<file path="config.mk">
export PLATFORM = ihp-sg13g2
export DESIGN_NAME = serial_subtract_ctrl
export DESIGN_NICKNAME = d
export VERILOG_FILES = /design/src/rtl/serial_subtract_ctrl.sv
export SDC_FILE = /design/constraint.sdc
export NUM_CORES = 1
export LEC_CHECK = 0
export ABC_AREA = 1
export ABC_CLOCK_PERIOD_IN_PS = 2700
export BUFFER_PORTS_ARGS = -buffer_cell sg13g2_buf_4
export CAP_MARGIN = 30
export CORE_MARGIN = 24
export CORE_UTILIZATION = 40
export CTS_BUF_LIST = sg13g2_buf_8
export CTS_CLUSTER_DIAMETER = 30
export DETAILED_ROUTE_END_ITERATION = 8
export HOLD_SLACK_MARGIN = 0.15
export RECOVER_POWER = 100
export SLEW_MARGIN = 15
export SYNTH_ARGS = -nofsm -noshare
export SYNTH_HDL_FRONTEND = slang
export SYNTH_SLANG_ARGS = --single-unit
</file>
<file path="constraint.sdc">
create_clock -name clk -period 2.7 [get_ports clk]
set_input_delay 0.27 -clock clk [delete_from_list [all_inputs] [get_ports clk]]
set_output_delay 0.27 -clock clk [all_outputs]
set_load 0.02 [all_outputs]
</file>
<file path="src/rtl/serial_subtract_ctrl.sv">
// Bit-serial subtractor controller: sequences an external single-bit
// full-subtractor cell LSB-first and assembles the parallel difference.
module serial_subtract_ctrl #(
  parameter int WIDTH = 8,
  parameter int CNT_W = 6
) (
  input  logic             clk,
  input  logic             rst_n,
  input  logic             op_start,
  input  logic [WIDTH-1:0] op_a,
  input  logic [WIDTH-1:0] op_b,
  input  logic             op_borrow_in,
  output logic             busy,
  output logic             done,
  output logic [WIDTH-1:0] diff,
  output logic             borrow_out,
  output logic             cell_a,
  output logic             cell_b,
  output logic             cell_borrow_in,
  output logic             cell_start,
  input  logic             cell_diff,
  input  logic             cell_borrow_out,
  input  logic             cell_done
);

  localparam logic [1:0] S_IDLE = 2'd0;
  localparam logic [1:0] S_RUN  = 2'd1;
  localparam logic [1:0] S_DONE = 2'd2;

  localparam logic [CNT_W-1:0] LAST_BIT = CNT_W'(WIDTH - 1);

  logic [1:0]       r_state;
  logic [WIDTH-1:0] r_a_sr;
  logic [WIDTH-1:0] r_b_sr;
  logic [WIDTH-1:0] r_res_sr;
  logic             r_brw;
  logic [CNT_W-1:0] r_cnt;
  logic [WIDTH-1:0] r_diff;
  logic             r_borrow_out;
  logic [WIDTH-1:0] w_res_next;

  // Result shift register with the new cell bit entering at the MSB
  // (written as shift/or so that WIDTH=1 needs no special case).
  always_comb begin
    w_res_next = (r_res_sr >> 1) | (WIDTH'(cell_diff) << (WIDTH - 1));
  end

  // Control FSM and datapath registers.
  always_ff @(posedge clk) begin
    if (!rst_n) begin
      r_state      <= S_IDLE;
      r_a_sr       <= '0;
      r_b_sr       <= '0;
      r_res_sr     <= '0;
      r_brw        <= 1'b0;
      r_cnt        <= '0;
      r_diff       <= '0;
      r_borrow_out <= 1'b0;
    end else begin
      case (r_state)
        S_IDLE: begin
          if (op_start) begin
            r_a_sr   <= op_a;
            r_b_sr   <= op_b;
            r_brw    <= op_borrow_in;
            r_cnt    <= '0;
            r_res_sr <= '0;
            r_state  <= S_RUN;
          end
        end
        S_RUN: begin
          if (cell_done) begin
            r_res_sr <= w_res_next;
            r_a_sr   <= r_a_sr >> 1;
            r_b_sr   <= r_b_sr >> 1;
            r_brw    <= cell_borrow_out;
            if (r_cnt == LAST_BIT) begin
              // Counter parks on the last bit so it never exceeds WIDTH-1.
              r_diff       <= w_res_next;
              r_borrow_out <= cell_borrow_out;
              r_state      <= S_DONE;
            end else begin
              r_cnt <= r_cnt + CNT_W'(1);
            end
          end
        end
        S_DONE: begin
          r_state <= S_IDLE;
        end
        default: begin
          r_state <= S_IDLE;
        end
      endcase
    end
  end

  // Status and cell-drive outputs decoded from registered state.
  always_comb begin
    busy           = (r_state == S_RUN) || (r_state == S_DONE);
    done           = (r_state == S_DONE);
    cell_start     = (r_state == S_RUN);
    cell_a         = r_a_sr[0];
    cell_b         = r_b_sr[0];
    cell_borrow_in = r_brw;
    diff           = r_diff;
    borrow_out     = r_borrow_out;
  end

endmodule
</file>
==> results of run 1 <==
-- through the flow --
stage | hold slack, ns | std cells | setup WS [ns] | total power, uW
final | 0.272 | 314 | 1.27 | 1380
after global placement | 0.285 | 298 | 1.36 | 983
after detailed placement | 0.289 | 298 | 1.33 | 984
after CTS | 0.259 | 314 | 1.43 | 1410
after global routing | 0.265 | 314 | 1.06 | 1440
after floorplan | 0.266 | 257 | 1.72 | 943
-- where the power goes --
part           total (uW)  internal (uW)  switching, uW
clock network         413            252            161
registers             864            855           8.83
logic                 105           45.6           59.0
-- synthesized netlist by cell type, types with 3 or more instances --
master,number
a21oi_1,38
a22oi_1,9
buf_1,8
dfrbpq_1,41
inv_1,10
nand2_1,21
nand2_2,4
nand3_1,11
nor2_1,20
nor2b_1,20
nor3_1,3
o21ai_1,18
-- registers in the layout (all words and copies together), names as in the netlist --
name,flops
borrow_out,1
cell_borrow_in,1
diff,8
r_a_sr,8
r_b_sr,8
r_cnt,6
r_res_sr,7
r_state,2
-- final timing paths --
check                                to  slack (ns)  cells after the start
worst max-delay path            diff[7]        1.27                      8
worst min-delay path            diff[7]        0.27                      3
worst max register to register  diff[7]        1.27                      8
worst min register to register  diff[6]        0.30                      2
-- area by class of cell --
| cell class | instances | area, um2 |
|---|---|---|
| clock buffers | 9 | 212 |
| clock inverters | 7 | 38.1 |
| fillers | 515 | 4050 |
| inverters | 11 | 65.3 |
| multi-input cells | 152 | 1320 |
| flip-flops and latches | 41 | 2010 |
| tie cells | 41 | 298 |
| repair buffers | 53 | 544 |
-- worst min-delay path, stage by stage --
cell and delay [ns]:
buf_4 0.06, nand2_1 0.04, nand2_1 0.04
-- layer usage --
layer | track usage [%] | vias up | share of wire, %
Metal1 | - | 912 | -
Metal5 | 0 | - | 0
Metal3 | 6.99 | 20 | 41
Metal2 | 12.4 | 663 | 57
Metal4 | 0 | 0 | 1.8
-- logic make-up (layout without fill, tap and decap cells) --
logic type	count (synthesis)	after routing	synth area share, %
other cells	1	41	0.204
simple gates	85	85	20.3
flops	41	41	56.4
compound gates	67	67	17.8
buf+inv	23	80	5.30
==> summary.md, run 1 <==
| Metric | Value |
|---|---|
| Core Region | `8530 um2` |
| Synth top area cells | `dfrbpq_1 56%, a21oi_1 9.7%, nor2b_1 5.1%` |
| Final Wtd Congestion | `roughly 0.46` |
| Gr usage total | `4.68%` |
| Pre-antenna DRT Iters | `4` |
| Final setup fails | `0` |
| Post-CTS setup buffers | `0` |
| Tap Count | `0` |
| Post-layout min period | `between 1 and 1.5 ns` |
| Hold buffers post-CTS | `0` |
| Main flop type after synthesis | `dfrbpq_1` |
| Initial Utilization | `41.7%` |
| Slew Limit Fails | `0` |
| Worst path bufs/invs | `2` |
| Diode count | `0` |
| Rows | `24` |
| Metal4 WL | `112 um` |
| Clock Path Buffers | `2` |
| Syn_area_per_cell | `16.4 um2` |
| Max Cap Viol | `0` |
| Setup CP Type | `flop to flop` |
| Worst EP required | `2.75 ns` |
| Root Buffer Master | `buf_8` |
| Post-layout util | `52.5%` |
| Slowest CP cell | `nor2_1` |
| CP max stage delay | `~0.25 ns` |
| Most used cell, CP | `nand2_1` |
| CTS tree | `done` |
| Total gr overflow | `0` |
| Initial antenna violation count | `0` |
| PortBufs | `37` |
| Period utilization | `53.1%` |
| PwrDens | `about 300 nW/um2` |
| Placed cell area | `4380 um2` |
| Distinct cell type count after synthesis | `22` |
| Synth Instances | `217` |
| Unrepaired setup endpoints after global routing | `false` |
| Synthesis Warnings | `1` |
| Status | `completed` |
| Share of cells above drive strength 1 | `10.5%` |
| CP Cell Sequence | `nand2_1 -> nor2b_1 -> buf_1 -> nand2_1 -> buf_1 -> nor2_1 -> nand2_1 -> nand2_1` |
| Final instance area | `4480 um2` |
| Routed WL | `6390 um` |
| Hpwl dp | `5070 um` |
| TritonCTS buffer count | `9` |
| Clock sinks | `41` |
| Pleak | `0.269 uW` |
| Final nets | `about 330` |
| Setup crit start kind | `flop` |
| Reg2reg start | `r_state[0]` |
| Largest fanout on the critical path | `8` |
| Synthesized area | `3560 um2` |
| Critical path launch point | `r_state[0]` |
| Metal3 wire len | `2630 um` |
| Die Y | `142 um` |
| PostCTS Resize Cnt | `0` |
| Fmax | `0.697 GHz` |
| Post-synth top area cell | `dfrbpq_1` |
| Worst slew pin tran | `0.281 ns` |
| Setup tns final | `0 ns` |
| Skew-Pair Late Insertion Delay | `0.17 ns` |
| Largest net degree at the start of global routing | `9` |
| First-pass GRT wire length | `between 10000 and 15000 um` |
| Fin Clk Skew | `0.00385 ns` |
| Worst Setup End Kind | `flop` |
| Die Wd | `142 um` |
| Vias in the first global route | `1623` |
| Slew Limit Headroom | `88.8%` |
| Iteration-0 DRC Markers | `slightly below 100` |
| Worst path top cell family by delay | `simple AND/OR/NAND/NOR gates` |
| Max-fanout violation count | `0` |
| Yosys top cell area share | `56.4%` |
| Metal2 Wirelength | `3640 um` |
| Peak VDD IR | `between 0.002 and 0.003 V` |
| WL/cell | `20.3 um` |
| P&R area growth vs syn | `25.9%` |
| Commonest cells after routing, fill and taps aside | `41 x dfrbpq_1, 41 x tiehi, 39 x a21oi_1, 31 x buf_1, 25 x nand2_1` |
| Fin. Hold Viols | `0` |
| Min-delay worst type | `primary input to flop` |
| Reg clk slew, reported paths | `~0.03 ns` |
| Detailed-route via count | `1595` |
| Post-DRT Antenna Nets | `0` |
| Sequential share of the synthesized area | `roughly 56%` |
| FF+latch count, synth | `41` |
| I/O Pins | `38` |
| Hold Startpoint | `cell_diff` |
| Vias/cell | `5.08` |
| Remaining DRCs | `0` |
| Crit path DAT | `1.49 ns` |
| H-tree levels | `3` |
| Die ar. | `between 20000 and 25000 um2` |
Power figures use the tool's default switching activity.
==> run 2, diff against run 1 <==
--- a/config.mk
+++ b/config.mk
@@ -5,8 +5,8 @@
 export SDC_FILE = /design/constraint.sdc
 export NUM_CORES = 1
 export LEC_CHECK = 0
-export ABC_AREA = 1
-export ABC_CLOCK_PERIOD_IN_PS = 2700
+export ABC_AREA = 0
+export ABC_CLOCK_PERIOD_IN_PS = 1300
 export BUFFER_PORTS_ARGS = -buffer_cell sg13g2_buf_4
 export CAP_MARGIN = 30
 export CORE_MARGIN = 24
==> constraint.sdc (replaced) <==
create_clock -name clk -period 1.3 [get_ports clk]
set_input_delay 0.13 -clock clk [delete_from_list [all_inputs] [get_ports clk]]
set_output_delay 0.13 -clock clk [all_outputs]
set_load 0.02 [all_outputs]
==> run 2 against run 1 <==
Effect of this change: clock skew down 0.0012 ns; fmax up 25%; synthesized cell count down 0.46%; first-iteration DRC count down 5.1%; hold slack worse by 0.026 ns; combinational power up 150%; wire length up 5.4%; sequential cell count unchanged; critical endpoint is now diff[0]; largest power group unchanged.
==> summary.md, run 2 <==
| Metric | Value |
|---|---|
| Clock Path Buffers | `2 (unchanged)` |
| Unrepaired setup endpoints after global routing | `false (unchanged)` |
| Worst Hold Depth | `4 (was 3)` |
| Post-placement cell count | `301 (was 298)` |
| Post-layout min period | `1.15 ns (was 1.43 ns)` |
| Remaining DRCs | `0 (unchanged)` |
| Status | `completed (unchanged)` |
| Worst path top cell family by delay | `simple AND/OR/NAND/NOR gates (unchanged)` |
| Largest family of logic cells by synthesized area | `simple AND/OR/NAND/NOR gates (unchanged)` |
| Clk pwr share | `30.0% (was 29.9%)` |
| H-tree levels | `3 (unchanged)` |
| Synth Instances | `216 (was 217)` |
| Hold buffers post-CTS | `5 (was 0)` |
| Die Y | `144 um (was 142 um)` |
| Pre-antenna DRT Iters | `4 (unchanged)` |
| Iteration-0 DRC Markers | `94 (was 99)` |
| Worst Setup End Kind | `flop (unchanged)` |
| Post-synth top area cell | `dfrbpq_1 (unchanged)` |
| Crit path DAT | `1.19 ns (was 1.49 ns)` |
| TritonCTS buffer count | `9 (unchanged)` |
| Slowest CP cell | `nor4_2 (was nor2_1)` |
| Pre-CTS setup slack | `0.180 ns (was 1.33 ns)` |
| CTS tree | `done (unchanged)` |
| Peak VDD IR | `0.00404 V (was 0.00292 V)` |
| Seq pwr share | `61.1% (was 62.5%)` |
| Gr usage total | `4.59% (was 4.68%)` |
| CP Cell Sequence | `nand3b_1 -> nor4_2 -> buf_1 -> nand2_1 -> a21oi_1 (was nand2_1 -> nor2b_1 -> buf_1 -> nand2_1 -> buf_1 -> nor2_1 -> nand2_1 -> nand2_1)` |
| Distinct cell type count after synthesis | `25 (was 22)` |
| P&R area growth vs syn | `29.3% (was 25.9%)` |
| Crit path depth | `5 (was 8)` |
| I/O Pins | `38 (unchanged)` |
| Combinational share of power | `8.9% (was 7.6%)` |
| Compound-gate portion of the synthesized area | `10.8% (was 17.8%)` |
| Final nets | `340 (was 332)` |
| Period utilization | `88.6% (was 53.1%)` |
| Reg2reg start | `r_state[0] (unchanged)` |
| Skew-Pair Late Insertion Delay | `0.17 ns (about the same)` |
| Yosys top cell area share | `54.1% (was 56.4%)` |
| Post-Layout Cell Count | `322 (was 314)` |
| Hold Path End | `cell_borrow_in (was diff[7])` |
| Hold Startpoint | `op_borrow_in (was cell_diff)` |
| Most frequent cell after synthesis | `dfrbpq_1 (unchanged)` |
| Total gr overflow | `0 (unchanged)` |
| Setup crit start kind | `flop (unchanged)` |
| Initial Utilization | `42.6% (was 41.7%)` |
| Rows | `24 (unchanged)` |
| PwrDens | `608 nW/um2 (was 308 nW/um2)` |
| Clock sinks | `41 (unchanged)` |
| Synthesized area | `3710 um2 (was 3560 um2)` |
| Reg clk slew, reported paths | `0.03 ns (about the same)` |
| Root Buffer Master | `buf_8 (unchanged)` |
| Setup CP Type | `flop to flop (unchanged)` |
| Main flop type after synthesis | `dfrbpq_1 (unchanged)` |
| Tap Count | `0 (unchanged)` |
| FF-to-FF path depth | `5 (was 8)` |
| Largest fanout on the critical path | `8 (unchanged)` |
| Sw Ratio | `16.9% (was 16.5%)` |
| Worst slew pin tran | `0.369 ns (was 0.281 ns)` |
| Diode count | `0 (unchanged)` |
| Share of cells above drive strength 1 | `10.6% (was 10.5%)` |
| Min-delay worst type | `primary input to flop (unchanged)` |
| First-pass GRT wire length | `10900 um (was 10200 um)` |
| Fin. Hold Viols | `0 (unchanged)` |
| Largest net degree at the start of global routing | `9 (unchanged)` |
| Synth top area cells | `dfrbpq_1 54%, mux2_1 7.3%, a21oi_1 6.1% (was dfrbpq_1 56%, a21oi_1 9.7%, nor2b_1 5.1%)` |
| Sequential share of the synthesized area | `54.1% (was 56.4%)` |
| Core Region | `8710 um2 (was 8530 um2)` |
| Fmax | `0.869 GHz (was 0.697 GHz)` |
| Setup WS post-layout | `0.149 ns (was 1.27 ns)` |
| PortBufs | `37 (unchanged)` |
| Slew Limit Fails | `0 (unchanged)` |
| Post-DRT Antenna Nets | `0 (unchanged)` |
| Post-synthesis xor/xnor area fraction | `0% (unchanged)` |
| Commonest cells in the netlist | `41 x dfrbpq_1, 27 x nand2_1, 25 x a21oi_1 (was 41 x dfrbpq_1, 38 x a21oi_1, 21 x nand2_1)` |
| Syn_area_per_cell | `17.2 um2 (was 16.4 um2)` |
| Final Wtd Congestion | `0.533 (was 0.457)` |
| Die Wd | `144 um (was 142 um)` |
| Pleak | `0.263 uW (was 0.269 uW)` |
| Worst EP required | `1.34 ns (was 2.75 ns)` |
| WL/cell | `20.9 um (was 20.3 um)` |
| Vias in the first global route | `1768 (was 1623)` |
| PostCTS Resize Cnt | `0 (unchanged)` |
| Commonest cells after routing, fill and taps aside | `41 x dfrbpq_1, 41 x tiehi, 36 x buf_1, 27 x nand2_1 (was 41 x dfrbpq_1, 41 x tiehi, 39 x a21oi_1, 31 x buf_1, 25 x nand2_1)` |
| Slew Limit Headroom | `85.3% (was 88.8%)` |
| Fillers | `515 (unchanged)` |
| Initial antenna violation count | `0 (unchanged)` |
| Detailed-route via count | `1655 (was 1595)` |
| Max-fanout violation count | `0 (unchanged)` |
| Worst path bufs/invs | `1 (was 2)` |
| Post-CTS setup buffers | `0 (unchanged)` |
| Setup tns final | `0 ns (unchanged)` |
| Die ar. | `20800 um2 (was 20300 um2)` |
| Metal3 wire len | `3080 um (was 2630 um)` |
| CP max stage delay | `0.24 ns (was 0.25 ns)` |
| Switching Power | `492 uW (was 229 uW)` |
| Reg-to-reg critical path endpoint | `diff[0] (was diff[7])` |
| Vias/cell | `5.14 (was 5.08)` |
| Max Cap Viol | `0 (unchanged)` |
| Overall Power | `2920 uW (was 1380 uW)` |
| Metal2 Wirelength | `3560 um (was 3640 um)` |
| Synthesis Warnings | `1 (unchanged)` |
| FF+latch count, synth | `41 (unchanged)` |
| Hpwl dp | `5270 um (was 5070 um)` |
| Multiplexer area fraction after synthesis | `7.33% (was 0%)` |
| Final setup fails | `0 (unchanged)` |
| Reg2reg setup slack | `0.15 ns (was 1.27 ns)` |
| Simple-Gate Fraction of Synth Area | `23.7% (was 20.3%)` |
| Fin Clk Skew | `0.00265 ns (was 0.00385 ns)` |
| Metal4 WL | `81 um (was 112 um)` |
| Routed WL | `6730 um (was 6390 um)` |
| Power Internal | `2420 uW (was 1150 uW)` |
[run 2: per-stage QoR]
step                utilization (%)  area, um2  hold slack (ns)
detailed placement             52.6       4580            0.285
floorplan                         -       4000            0.240
finish                         55.1       4800            0.246
CTS                            56.5       4920            0.235
global placement               52.6       4580            0.282
global route                   55.1       4800            0.242
[run 2: worst max path at each step]
| stage | from | slack (ns) | endpoint |
|---|---|---|---|
| CTS | r_state[0] | 0.16 | diff[6] |
| floorplan | r_state[0] | 0.24 | diff[3] |
| finish | r_state[0] | 0.15 | diff[0] |
| global placement | r_state[0] | 0.20 | diff[0] |
| detailed placement | r_state[0] | 0.18 | diff[4] |
| global route | r_state[0] | 0.01 | diff[0] |
[run 2: power groups by stage]
stage               logic [uW]  clock network, uW  registers, uW
floorplan                  162                  0           1800
global placement           259                  0           1800
detailed placement         260                  0           1800
CTS                        271                898           1780
global route               290                950           1790
finish                     260                874           1780
[run 2: logic make-up (layout without fill, tap and decap cells)]
family	count (synthesis)	count (layout)
buffers and inverters	19	85
AO/OA/AOI/OAI	42	42
multiplexers	15	15
AND/OR/NAND/NOR	98	98
flip-flops	41	41
other	1	41
[run 2: per-layer routing]
layer   global-route usage [%]  vias to the layer above  share of wire, %
Metal1                       -                      936                 -
Metal2                    11.0                      705                53
Metal3                    7.69                       14                46
Metal4                       0                        0               1.2
Metal5                       0                        -                 0
[run 2: final cells by class]
type                       instances  area [um2]  share of cell area, %
multi-input combinational        155        1550                   32.2
timing repair buffer              63         662                   13.8
clock buffer                       9         212                   4.42
sequential                        41        2010                   41.9
tie                               41         298                   6.20
inverter                           6        32.7                  0.681
clock inverter                     7        38.1                  0.794
[run 2: worst register-to-register path, delay by kind of cell, from the launching register on]
kind                   cells  stage delay [ns]
AO/OA/AOI/OAI              1             0.09
flip-flops                 1             0.22
buffers and inverters      1             0.20
AND/OR/NAND/NOR            3             0.51
==> run 3, diff against run 2 <==
--- a/config.mk
+++ b/config.mk
@@ -15,7 +15,6 @@
 export CTS_CLUSTER_DIAMETER = 30
 export DETAILED_ROUTE_END_ITERATION = 8
 export HOLD_SLACK_MARGIN = 0.15
-export RECOVER_POWER = 100
 export SLEW_MARGIN = 15
 export SYNTH_ARGS = -nofsm -noshare
 export SYNTH_HDL_FRONTEND = slang
==> run 3 against run 2 <==
Effect of this change: die area unchanged; sequential cell count unchanged; cell area up 2.5%; non-clock buffer count unchanged; setup slack better by 0.023 ns; sequential power about the same; count of clock-buffer cells in the layout unchanged; final cell count unchanged; fmax up 2.1%; sequential share of layout area down 1.0 points; clock skew about the same.
==> summary.md, run 3 (synthesis results as in run 2) <==
| Metric | Value |
|---|---|
| Status | `completed (unchanged)` |
| Die Y | `144 um (unchanged)` |
| Crit path DAT | `1.17 ns (was 1.19 ns)` |
| Setup tns final | `0 ns (unchanged)` |
| Gr usage total | `4.59% (unchanged)` |
| Die Wd | `144 um (unchanged)` |
| Worst slew pin tran | `0.370 ns (was 0.369 ns)` |
| Reg2reg start | `r_state[0] (unchanged)` |
| Pre-antenna DRT Iters | `4 (unchanged)` |
| Worst EP required | `1.34 ns (about the same)` |
| Hpwl dp | `5270 um (unchanged)` |
| Remaining DRCs | `0 (unchanged)` |
| Reg area | `2010 um2 (unchanged)` |
| Post-layout min period | `1.13 ns (was 1.15 ns)` |
| CTS tree | `done (unchanged)` |
| Hold Startpoint | `op_borrow_in (unchanged)` |
| Unrepaired setup endpoints after global routing | `false (unchanged)` |
| Final nets | `340 (unchanged)` |
| Period utilization | `86.8% (was 88.6%)` |
| Slew Limit Fails | `0 (unchanged)` |
| Reg clk slew, reported paths | `0.03 ns (about the same)` |
| Post-DRT Antenna Nets | `0 (unchanged)` |
| Rows | `24 (unchanged)` |
| Iteration-0 DRC Markers | `108 (was 94)` |
| Reg2reg setup slack | `0.17 ns (was 0.15 ns)` |
| First-pass GRT wire length | `10900 um (unchanged)` |
| Final instance area | `4920 um2 (was 4800 um2)` |
| Worst Setup End Kind | `flop (unchanged)` |
| Largest fanout on the critical path | `7 (was 8)` |
| Fin Clk Skew | `0.00253 ns (was 0.00265 ns)` |
| Max Cap Viol | `0 (unchanged)` |
| Placed cell area | `4580 um2 (unchanged)` |
| I/O Pins | `38 (unchanged)` |
| Diode count | `0 (unchanged)` |
| WL/cell | `20.9 um (unchanged)` |
| Final setup fails | `0 (unchanged)` |
| Core Region | `8710 um2 (unchanged)` |
| Setup CP Type | `flop to flop (unchanged)` |
| Setup crit start kind | `flop (unchanged)` |
| PortBufs | `37 (unchanged)` |
| Worst path bufs/invs | `1 (unchanged)` |
| Commonest cells after routing, fill and taps aside | `41 x dfrbpq_1, 41 x tiehi, 37 x buf_4, 27 x nand2_1, 25 x a21oi_1 (was 41 x dfrbpq_1, 41 x tiehi, 36 x buf_1, 27 x nand2_1)` |
| Max-fanout violation count | `0 (unchanged)` |
| Final Wtd Congestion | `0.533 (unchanged)` |
| PwrDens | `595 nW/um2 (was 608 nW/um2)` |
| CP max stage delay | `0.24 ns (about the same)` |
| H-tree levels | `3 (unchanged)` |
| Clock Path Buffers | `2 (unchanged)` |
| Vias in the first global route | `1768 (unchanged)` |
| Slew Limit Headroom | `85.2% (was 85.3%)` |
| TritonCTS buffer count | `9 (unchanged)` |
| FF-to-FF path depth | `5 (unchanged)` |
| Detailed-route via count | `1640 (was 1655)` |
| Largest net degree at the start of global routing | `9 (unchanged)` |
| Multi-input logic area | `1550 um2 (about the same)` |
| Vias/cell | `5.09 (was 5.14)` |
| Pleak | `0.260 uW (was 0.263 uW)` |
| Slowest CP cell | `nor4_2 (unchanged)` |
| Fillers | `504 (was 515)` |
| Tap Count | `0 (unchanged)` |
| Worst Hold Depth | `4 (unchanged)` |
| Fmax | `0.886 GHz (was 0.869 GHz)` |
| Peak VDD IR | `0.00566 V (was 0.00404 V)` |
| Share of cells above drive strength 1 | `16.1% (was 10.6%)` |
| Hold Path End | `cell_borrow_in (unchanged)` |
| Worst path top cell family by delay | `simple AND/OR/NAND/NOR gates (unchanged)` |
| Total gr overflow | `0 (unchanged)` |
| Initial antenna violation count | `0 (unchanged)` |
| Clock sinks | `41 (unchanged)` |
| Skew-Pair Late Insertion Delay | `0.17 ns (about the same)` |
| Reg-to-reg critical path endpoint | `diff[6] (was diff[0])` |
| Die ar. | `20800 um2 (unchanged)` |
| Initial Utilization | `42.6% (unchanged)` |
| Fin. Hold Viols | `0 (unchanged)` |
| CP Cell Sequence | `nand3b_1 -> nor4_2 -> buf_1 -> nand2_1 -> a21oi_1 (unchanged)` |
| Root Buffer Master | `buf_8 (unchanged)` |
| P&R area growth vs syn | `32.5% (was 29.3%)` |
| Min-delay worst type | `primary input to flop (unchanged)` |
| Routed WL | `6730 um (unchanged)` |
-- run 3: worst max-delay path by stage --
stage,startpoint,endpoint,cells after the start
floorplan,r_state[0],diff[3],5
global placement,r_state[0],diff[0],5
detailed placement,r_state[0],diff[4],5
CTS,r_state[0],diff[6],5
global route,r_state[0],diff[5],5
finish,r_state[0],diff[6],5
-- run 3: power by group --
group | switching [uW] | total, uW | internal [uW]
combinational | 127 | 270 | 143
clock | 350 | 875 | 525
sequential | 17.2 | 1780 | 1770
total | 494 | 2930 | 2430
-- run 3: area by class of cell --
cell class	count	share of cell area, %
clock inverters	7	0.775
multi-input cells	155	31.6
clock buffers	9	4.32
tie cells	41	6.05
inverters	6	0.664
flip-flops and latches	41	40.8
repair buffers	63	15.8
-- run 3: worst reg2reg max path: stages (launching register included) --
cell	delay, ns
dfrbpq_1	0.23
nand3b_1	0.19
nor4_2	0.24
buf_1	0.18
nand2_1	0.08
a21oi_1	0.07
-- run 3: metrics by stage --
step                util (%)  hold WS (ns)  std cells  power [uW]  setup slack, ns
global route            56.5         0.242        322        3040           0.0178
detailed placement      52.6         0.285        301        2060            0.180
global placement        52.6         0.282        301        2060            0.203
finish                  56.5         0.246        322        2930            0.172
CTS                     56.5         0.235        322        2950            0.161
floorplan                  -         0.240        256        1960            0.242
-- run 3: layer usage --
layer | global-route usage (%) | vias up | wire (um)
Metal5 | 0 | - | 0
Metal2 | 11.0 | 689 | 3600
Metal4 | 0 | 0 | 71
Metal1 | - | 935 | -
Metal3 | 7.69 | 16 | 3060
-- run 3: repair_timing --
item                       4_1_cts  5_1_grt
setup buffers                    0        0
hold endpoints to repair         5        0
gates resized for setup          0        0
setup endpoints to repair        0        0
hold buffers                     5        0
